`src/rtl/alu_status_reg.sv`:
```
// -----------------------------------------------------------------------------
// alu_status_reg
//   Registered output stage that sits right after the ALU and its flag logic.
//   A word is accepted through a valid/ready handshake. The stage stores the
//   ALU result and derives N and Z from it. It keeps the C and V flags only for
//   add and sub; for any other opcode they are stored as 0. The stored word is
//   held bit-stable until the consumer takes it. A sticky overflow flag records
//   any accepted overflow until software clears it.
//
// Optional feature (compile-time macro):
//   OVF_COUNT_EN  builds a saturating counter of accepted words with V=1.
//                 When the macro is undefined, ovf_count is tied to 0.
//
// Parameters:
//   size   data width of the ALU result
//   CNT_W  width of the overflow event counter
//
// Ports:
//   clk         rising-edge clock
//   rst         asynchronous, active-high reset
//   in_valid    ALU result and flags are present this cycle
//   in_ready    stage can accept a word (!out_valid | out_ready)
//   in_result   ALU result
//   in_alusel   ALU opcode (4'b0000 add, 4'b0001 sub)
//   in_c        carry/borrow from the ALU
//   in_v        overflow from the overflow-flag block
//   out_valid   registered word is held for the consumer
//   out_ready   consumer takes the word this cycle
//   out_result  registered result
//   out_n       sign of the registered result
//   out_z       registered result is zero
//   out_c       carry, gated to add/sub
//   out_v       overflow, gated to add/sub
//   sticky_v    set by any accepted V=1, held until clr_sticky
//   clr_sticky  synchronous clear of sticky_v and ovf_count
//   ovf_count   saturating count of accepted V=1 words
// -----------------------------------------------------------------------------
module alu_status_reg #(
  parameter int size  = 4,
  parameter int CNT_W = 8
) (
  input  logic             clk,
  input  logic             rst,
  input  logic             in_valid,
  output logic             in_ready,
  input  logic [size-1:0]  in_result,
  input  logic [3:0]       in_alusel,
  input  logic             in_c,
  input  logic             in_v,
  output logic             out_valid,
  input  logic             out_ready,
  output logic [size-1:0]  out_result,
  output logic             out_n,
  output logic             out_z,
  output logic             out_c,
  output logic             out_v,
  output logic             sticky_v,
  input  logic             clr_sticky,
  output logic [CNT_W-1:0] ovf_count
);

  typedef enum logic {
    EMPTY = 1'b0,
    FULL  = 1'b1
  } state_t;

  state_t state, state_nxt;

  logic accept;
  logic is_arith;
  logic gated_c;
  logic gated_v;

  // The stage is ready whenever the held word is absent or leaves this cycle.
  // This lets words pass back-to-back with no bubble.
  assign in_ready  = (state == EMPTY) | out_ready;
  assign out_valid = (state == FULL);
  assign accept    = in_valid & in_ready;

  // C and V only have meaning for add and sub. Other opcodes report 0.
  assign is_arith = (in_alusel == 4'b0000) | (in_alusel == 4'b0001);
  assign gated_c  = is_arith & in_c;
  assign gated_v  = is_arith & in_v;

  // NOTE: every variable assigned in always_comb gets a default first, so no
  // path through the block leaves it unassigned and no latch is inferred.
  always_comb begin
    state_nxt = state;
    case (state)
      EMPTY:   if (accept) state_nxt = FULL;
      FULL:    if (out_ready && !accept) state_nxt = EMPTY;
      default: state_nxt = EMPTY;
    endcase
  end

  // NOTE: sequential state uses non-blocking assignments. Every register then
  // samples values from before the edge, whatever order the blocks run in.
  always_ff @(posedge clk or posedge rst) begin
    if (rst) state <= EMPTY;
    else     state <= state_nxt;
  end

  // Captured word. It updates only on accept, so it stays bit-stable while the
  // consumer stalls. in_* is ignored when in_ready is low.
  always_ff @(posedge clk or posedge rst) begin
    if (rst) begin
      out_result <= '0;
      out_n      <= 1'b0;
      out_z      <= 1'b0;
      out_c      <= 1'b0;
      out_v      <= 1'b0;
    end else if (accept) begin
      out_result <= in_result;
      out_n      <= in_result[size-1];
      out_z      <= (in_result == {size{1'b0}});
      out_c      <= gated_c;
      out_v      <= gated_v;
    end
  end

  // A new overflow takes priority over a clear in the same cycle, so that
  // event is never lost.
  always_ff @(posedge clk or posedge rst) begin
    if (rst)                    sticky_v <= 1'b0;
    else if (accept && gated_v) sticky_v <= 1'b1;
    else if (clr_sticky)        sticky_v <= 1'b0;
  end

`ifdef OVF_COUNT_EN
  logic [CNT_W-1:0] ovf_cnt_q;

  // A clear together with an increment gives a count of 1. That is the
  // overflow that arrived in the clearing cycle.
  always_ff @(posedge clk or posedge rst) begin
    if (rst) begin
      ovf_cnt_q <= '0;
    end else if (clr_sticky) begin
      ovf_cnt_q <= (accept && gated_v) ? CNT_W'(1) : '0;
    end else if (accept && gated_v && (ovf_cnt_q != {CNT_W{1'b1}})) begin
      ovf_cnt_q <= ovf_cnt_q + CNT_W'(1);
    end
  end

  assign ovf_count = ovf_cnt_q;
`else
  assign ovf_count = '0;
`endif

endmodule
```
`config.mk`:
```
export PLATFORM = asap7
export DESIGN_NAME = alu_status_reg
export DESIGN_NICKNAME = d
export VERILOG_FILES = /design/src/rtl/alu_status_reg.sv
export SDC_FILE = /design/constraint.sdc
export NUM_CORES = 1
export LEC_CHECK = 0
export BUFFER_PORTS_ARGS = -buffer_cell BUFx4_ASAP7_75t_R
export CORE_MARGIN = 3
export CORE_UTILIZATION = 42
export CORNER = TC
export CTS_CLUSTER_SIZE = 10
export DETAILED_ROUTE_END_ITERATION = 16
export PLACE_DENSITY_LB_ADDON = 0.15
export SYNTH_ARGS = -nofsm -noshare
export SYNTH_HDL_FRONTEND = slang
export SYNTH_SLANG_ARGS = --single-unit
export TNS_END_PERCENT = 100
```
`constraint.sdc`:
```
# times in ps, capacitances in fF
create_clock -name clk -period 220 [get_ports clk]
set_clock_uncertainty 10 [all_clocks]
set_input_delay 33 -clock clk [delete_from_list [all_inputs] [get_ports clk]]
set_output_delay 33 -clock clk [all_outputs]
set_load 1 [all_outputs]
```
-- Word level (Yosys, flattened, before mapping)
Cells that the tools add are included.
Widths: inputs -> output; s select.
- register bits: 10
- bits of input ports: 15
- output and inout port bits: 19
- logic and storage cells: 25
- eq/ne operators: 1
- muxes and demuxes: 5
- bitwise operators: 6
- reduce and logical (&&, ||, !) cells: 6
- operator list (kind ; count):
    $logic_not 4->1 ; 2
    $eq 4x1->1 const B ; 1
    $mux 1 ; 4
    $and 1x1->1 ; 3
    $logic_and 1x1->1 ; 2
    $or 1x1->1 ; 2
    $pmux 1 s2 ; 1
    $reduce_bool 2->1 ; 1
    $logic_not 1->1 ; 1
    $not 1->1 ; 1

-- Logic depth before layout (Yosys ltp)
Gate-level depths: netlist (run 1).
- depth in word-level cells: 7
- depth in mapped cells: 4
- gate-level depth less buffers: 3

-- Worst setup path before layout (run 1)
No wires, ideal clock.
- kind: register to register
- start point: reg state, in the netlist out_valid
- end point: reg out_v
- setup time: 26.9 ps
- arrival: 152.4 ps
- required time: 183.1 ps
- path slack: 30.6 ps
- cell stages (with the launch flop): 4
- buffers on the path: 0
- clock period less this slack: 189.4 ps
- cell sequence: DFFASRHQNx1 -> OAI21x1 -> OR5x1 -> OAI21x1
- word-level cells in the longest chain between the ends: 3
- RTL lines (item ; RTL line ; source):
    start, declared ; 67 ; state_t state, state_nxt;
    start signal, assigned ; 100 ; else state <= state_nxt;
    $not 1->1 ; -- ;
    $or 1x1->1 ; 76 ; assign in_ready = (state == EMPTY) | out_ready;
    $and 1x1->1 ; 78 ; assign accept = in_valid & in_ready;
    end signal, assigned ; 117 ; out_v <= gated_v;
    end, declared ; 56 ; output logic out_v,
Every way passes these cells.
A chain may end at the register's enable or synchronous reset.

-- Worst setup path in the final report (run 1)
- start point: reg state, in the netlist out_valid
- end point: out in_ready
- word-level cells in the longest chain between the ends: 2
- RTL lines (item ; RTL line ; source):
    $not 1->1 ; -- ;
    $or 1x1->1 ; 76 ;
    end, declared ; 45 ; output logic in_ready,
Every way passes these cells.

==> results of run 1 <==
registers in the layout, summed over array words and instances, names as in the netlist:
name and cells:
out_c 1, out_result 4, out_v 1, out_valid 1, out_z 1, sticky_v 1
synthesized netlist by cell type, drive strengths merged:
master	count	area share, %
OR2	5	6.4
OAI21	5	8.5
AND2	1	2.1
BUF	10	11
OR5	3	5.1
OA21	4	6.0
INV	13	8.3
TIEHI	1	0.64
TIELO	1	0.64
NAND2	1	1.3
DFFASRHQN	9	50
worst register-to-register path: stages (launching register included):
cell	delay, ps
DFFASRHQNx1	67
OAI21x1	25
OR5x1	61
OAI21x1	11
cell families (layout without fill, tap and decap cells):
family	count (synthesis)	after routing	share of synthesized area [%]
AND/OR/NAND/NOR	10	10	14.89
flip-flops	9	9	49.79
AO/OA/AOI/OAI	9	9	14.47
buffers and inverters	23	42	19.57
other	2	17	1.277
per-layer routing:
layer	global-route usage, %	wire, um
M2	3.444	47
M3	3.439	65
M4	3.062	51
M5	2.681	30
M6	0	0
M7	0	0
power breakdown:
part / total, mW / switching, mW / leakage, nW / internal [mW]
clock network: 0.0350 / 0.0166 / 0.273 / 0.0184
logic: 0.0330 / 0.0136 / 5.81 / 0.0194
registers: 0.0433 / 0.00190 / 1.52 / 0.0414
total: 0.111 / 0.0321 / 7.60 / 0.0791
how the worst max path moves through the flow:
| stage | start | end | slack [ps] | cells past startpoint |
|---|---|---|---|---|
| after global placement | out_valid$_DFF_PP0_ | out_v$_DFFE_PP0P_ | 24 | 3 |
| final | out_valid$_DFF_PP0_ | in_ready | 7 | 2 |
| after global routing | out_valid$_DFF_PP0_ | in_ready | 0.9 | 2 |
| after detailed placement | out_valid$_DFF_PP0_ | sticky_v$_DFFE_PP0P_ | 22 | 3 |
| after floorplan | out_valid$_DFF_PP0_ | out_v$_DFFE_PP0P_ | 31 | 3 |
| after CTS | out_valid$_DFF_PP0_ | in_ready | 5 | 2 |
final cells by class:
cell class | count | area [sq um]
tie cells | 17 | 0.7436
well taps | 28 | 0.8165
repair buffers | 25 | 2.522
clock buffers | 4 | 0.2916
flip-flops and latches | 9 | 3.412
fillers | 93 | 4.739
multi-input cells | 19 | 2.012
inverters | 13 | 0.5686
==> summary.md, run 1 <==
| Metric | Value |
|---|---|
| Crit-path cells | `OR2x2 > BUFx4` |
| Power Dens Cells | `10730 mW/mm^2` |
| Final hold vios | `0` |
| Cts hold-fix bufs | `1` |
| Gr usage total | `2.452%` |
| Fin util | `68.63%` |
| Library cells used by synthesis | `12` |
| Highest clock rate | `4699 MHz` |
| PostCTS Resize Cnt | `0` |
| Post-Place Cells | `110` |
| CTS root buf | `BUFx2` |
| Post-Synthesis Cells | `53` |
| Placement Rows | `14` |
| Rel. slew slack | `75.75%` |
| Maxcap violations | `0` |
| Setup CP Type | `reg2out` |
| Worst setup margin | `7.170 ps` |
| Reg clk slew, reported paths | `19 ps` |
| Share of cells above drive strength 1 | `44.83%` |
| # setup viols final | `0` |
| Commonest non-fill, non-tap cell in the layout | `BUFx4` |
| VDD IR-drop max | `2.517 mV` |
| Initial Util | `45.37%` |
| Worst Path Required | `177 ps` |
| Post-CTS Setup Bufs | `0` |
| Via count | `509` |
| Final slew viol count | `0` |
| CTS tree | `built` |
| RSZ-0062 raised after global routing | `false` |
| Crit path largest cell delay | `69 ps` |
| Dpl hpwl | `178.8 um` |
| Remaining global-route overflow | `0` |
| DRT Wirelength | `194 um` |
| Crit path launch type | `flip-flop` |
| Worst-path maximum fanout | `3` |
| Reg2reg setup slack | `28 ps` |
| Die Wd | `10.04 um` |
| Commonest non-fill, non-tap cells in the layout | `24 x BUFx4, 13 x INVx1, 9 x DFFASRHQNx1, 9 x TIEHIx1, 8 x TIELOx1` |
| Clock latency on the worst-skew pair | `38 ps` |
| Placed instance area | `10.00 sq um` |
| Largest net degree at the start of global routing | `10` |
| Area Growth Syn to Fin | `51.27%` |
| Drt wl/cell | `1.687 um` |
| Crit end category | `primary output` |
| Syn avg cell area | `0.1293 sq um` |
| WHS | `5.266 ps` |
| Worst-case reg-to-reg path depth | `3` |
| Final Net Count | `103` |
| Min Clock Period, post-route | `212.8 ps` |
| Antenna Cells | `0` |
| Design Area, Final | `10.37 sq um` |
| Hold crit path type | `in2async` |
| Slowest stage cell, crit path | `DFFASRHQNx1` |
| Reg2reg start | `out_valid$_DFF_PP0_` |
| 1st-pass router iterations | `2` |
| H-tree depth | `1` |
| CTS Buffer Depth | `2` |
| Reg-to-Reg End | `sticky_v$_DFFE_PP0P_` |
| Post-DR vias/cell | `4.426` |
| DRC viols | `0` |
| CORE AREA | `15.10 sq um` |
| # clock sinks | `9` |
| Sequential fraction of the synthesis area | `49.79%` |
| #FFs+latches synth | `9` |
| Critical Path AT | `170 ps` |
| Status | `complete, no violations` |
| I/O pin total | `34` |
| Die Footprint | `100.8 sq um` |
| Final cell count without fillers | `115` |
| PnR Total Power | `111.2 uW` |
| First DRT Iteration DRCs | `2` |
| Leakage dissipation | `7.604 nW` |
| Die outline height | `10.04 um` |
| Worst-Margin Slew | `77.60 ps` |
| Post-Syn Area | `6.853 sq um` |
| Worst slack, placed | `21.56 ps` |
| Wire length of the first global-routing pass | `283 um` |
| Vias in the first global route | `487` |
| Count of input and output buffers | `24` |
| Yosys Warn Count | `1` |
| TritonCTS Buffers | `3` |
| CP bufs+invs | `1` |
| Gpl congestion | `0.4686` |
| ANT nets after route | `0` |
| CP top delay family | `flip-flops` |
| Fin Setup TNS | `0 ps` |
| Tcrit/Tclk final | `96.74%` |
Note: power is estimated with default switching activity, not from simulation.
==> inputs of run 2 (changes only) <==
Settings changed: SETUP_SLACK_MARGIN set to 50.0.
==> run 2 against run 1 <==
Non-clock buffer count grew 12; via count grew 9.0%; sequential share of layout area shrank 3.8 points; critical path depth grew 2; combinational power grew 32%; clock power grew 1%; sequential power is essentially flat; cell count grew 10%; global-route usage grew 0.17 points; register-to-register slack lost 5 ps; maximum frequency grew 8.3%; worst hold slack gained 0.37 ps; highest routed layer unchanged.
==> summary.md, run 2 (synthesis results as in run 1) <==
| Metric | Value |
|---|---|
| I/O pin total | `34` |
| Worst slack, placed | `28.70 ps` |
| Fin Setup TNS | `0 ps` |
| Commonest non-fill, non-tap cell in the layout | `BUFx4` |
| Critical Path AT | `208 ps` |
| Tcrit/Tclk final | `89.36%` |
| Crit path launch type | `flip-flop` |
| Worst setup margin | `23.40 ps` |
| Worst Path Required | `231 ps` |
| Hold crit path type | `in2async` |
| Largest register FFs | `4` |
| Share of cells above drive strength 1 | `53.54%` |
| Clock latency on the worst-skew pair | `39 ps` |
| ANT nets after route | `0` |
| Wire length of the first global-routing pass | `301 um` |
| CTS tree | `built` |
| Sw Pwr | `35.68 uW` |
| Placement Rows | `14` |
| Clock Power Share | `29.1%` |
| 1st-pass router iterations | `2` |
| M4 wire length | `45 um` |
| Crit end category | `flip-flop` |
| Min Clock Period, post-route | `196.6 ps` |
| DRT Wirelength | `212 um` |
| Worst-path maximum fanout | `7` |
| First DRT Iteration DRCs | `13` |
| End of the critical path | `out_v$_DFFE_PP0P_` |
| Largest Register | `out_result` |
| Maxcap violations | `0` |
| Gr usage total | `2.625%` |
| Power Dens Cells | `10420 mW/mm^2` |
| Initial Util | `45.37%` |
| Sequential share of power | `35.4%` |
| Largest net degree at the start of global routing | `10` |
| CTS Buffer Depth | `2` |
| Post-Place Cells | `110` |
| Die Footprint | `100.8 sq um` |
| Final hold vios | `0` |
| Top sig layer | `M5` |
| Remaining global-route overflow | `0` |
| Antenna Cells | `0` |
| Count of input and output buffers | `24` |
| Highest clock rate | `5086 MHz` |
| # clock sinks | `9` |
| Worst-Margin Slew | `78.22 ps` |
| H-tree depth | `1` |
| Cell Int Power | `86.42 uW` |
| M2 Routed Length | `61 um` |
| Dpl hpwl | `176 um` |
| Area Growth Syn to Fin | `71.05%` |
| Reg2reg setup slack | `23 ps` |
| Routed wl M3 | `80 um` |
| Reg-to-Reg End | `out_v$_DFFE_PP0P_` |
| CTS root buf | `BUFx2` |
| Die outline height | `10.04 um` |
| Logic pwr share | `35.5%` |
| Via count | `555` |
| Reg2reg start | `out_valid$_DFF_PP0_` |
| Fill cells | `88` |
| VDD IR-drop max | `3.023 mV` |
| Reg clk slew, reported paths | `19 ps` |
| Commonest non-fill, non-tap cells in the layout | `13 x BUFx4, 12 x BUFx3, 11 x INVx1` |
| Worst-case reg-to-reg path depth | `4` |
| RSZ-0062 raised after global routing | `true` |
| TritonCTS Buffers | `3` |
| Leakage dissipation | `10.07 nW` |
| Vias in the first global route | `563` |
| CP Launch Point | `out_valid$_DFF_PP0_` |
| Final cell count without fillers | `127` |
| Status | `complete, no violations` |
| Post-DR vias/cell | `4.370` |
| Die Wd | `10.04 um` |
| Drt wl/cell | `1.669 um` |
| CORE AREA | `15.10 sq um` |
| # setup viols final | `0` |
| Setup CP Type | `reg2reg` |
| Final slew viol count | `0` |
| Gpl congestion | `0.4642` |
| DRC viols | `0` |
| Rel. slew slack | `75.56%` |
| Final Net Count | `115` |
| Switching share of total power | `29.22%` |
-- run 2: stage by stage --
step | utilization [%] | cell area, sq um | hold WS (ps) | total power [mW]
global placement | 66.22 | 10.00 | 41.97 | 0.07717
floorplan | - | 7.538 | 19.77 | 0.06299
global route | 77.61 | 11.72 | 6.734 | 0.1264
detailed placement | 66.22 | 10.00 | 42.21 | 0.07742
finish | 77.61 | 11.72 | 5.639 | 0.1221
CTS | 75.10 | 11.34 | 5.893 | 0.1199
-- run 2: worst min path at each step --
stage	slack [ps]	cells past startpoint	endpoint	startpoint
CTS	6	2	sticky_v$_DFFE_PP0P_	rst
finish	6	2	out_c$_DFFE_PP0P_	rst
floorplan	20	1	sticky_v$_DFFE_PP0P_	clr_sticky
detailed placement	42	2	sticky_v$_DFFE_PP0P_	clr_sticky
global route	7	2	out_c$_DFFE_PP0P_	rst
global placement	42	2	sticky_v$_DFFE_PP0P_	clr_sticky
-- run 2: final cells by class --
class,instances,area (sq um),area share [%]
Clock buffer,4,0.2916,2.488
Inverter,13,0.5978,5.100
Multi-Input combinational cell,19,2.012,17.16
Sequential cell,9,3.412,29.10
Tap cell,28,0.8165,6.965
Tie cell,17,0.7436,6.343
Timing Repair Buffer,37,3.849,32.84
-- run 2: critical path, cell delays in order (launching register included) --
cell         delay (ps)
DFFASRHQNx1          61
BUFx3                24
OAI21x1              19
OR5x1                53
OAI21x1              12
-- run 2: routing by layer --
| metal | GRT usage (%) | up-vias |
|---|---|---|
| M7 | 0 | - |
| M6 | 0 | 0 |
| M5 | 2.518 | 0 |
| M4 | 2.941 | 16 |
| M3 | 4.078 | 40 |
| M2 | 3.825 | 273 |
| M1 | - | 226 |
-- run 2: power by group through the flow --
stage,registers [mW],logic (mW),clock network (mW)
2_1_floorplan,0.0440,0.0190,0
3_3_place_gp,0.0442,0.0330,0
3_5_place_dp,0.0443,0.0331,0
4_1_cts,0.0432,0.0413,0.0354
5_1_grt,0.0434,0.0460,0.0370
6_report,0.0432,0.0434,0.0355
-- run 2: what timing repair did --
action / in CTS / in global routing
setup buffers: 8 / 4
hold buffers: 1 / 0
gates resized for setup: 16 / 1
pin swaps: 6 / 5
setup endpoints to repair: 19 / 19
endpoints found under the hold margin: 1 / 0
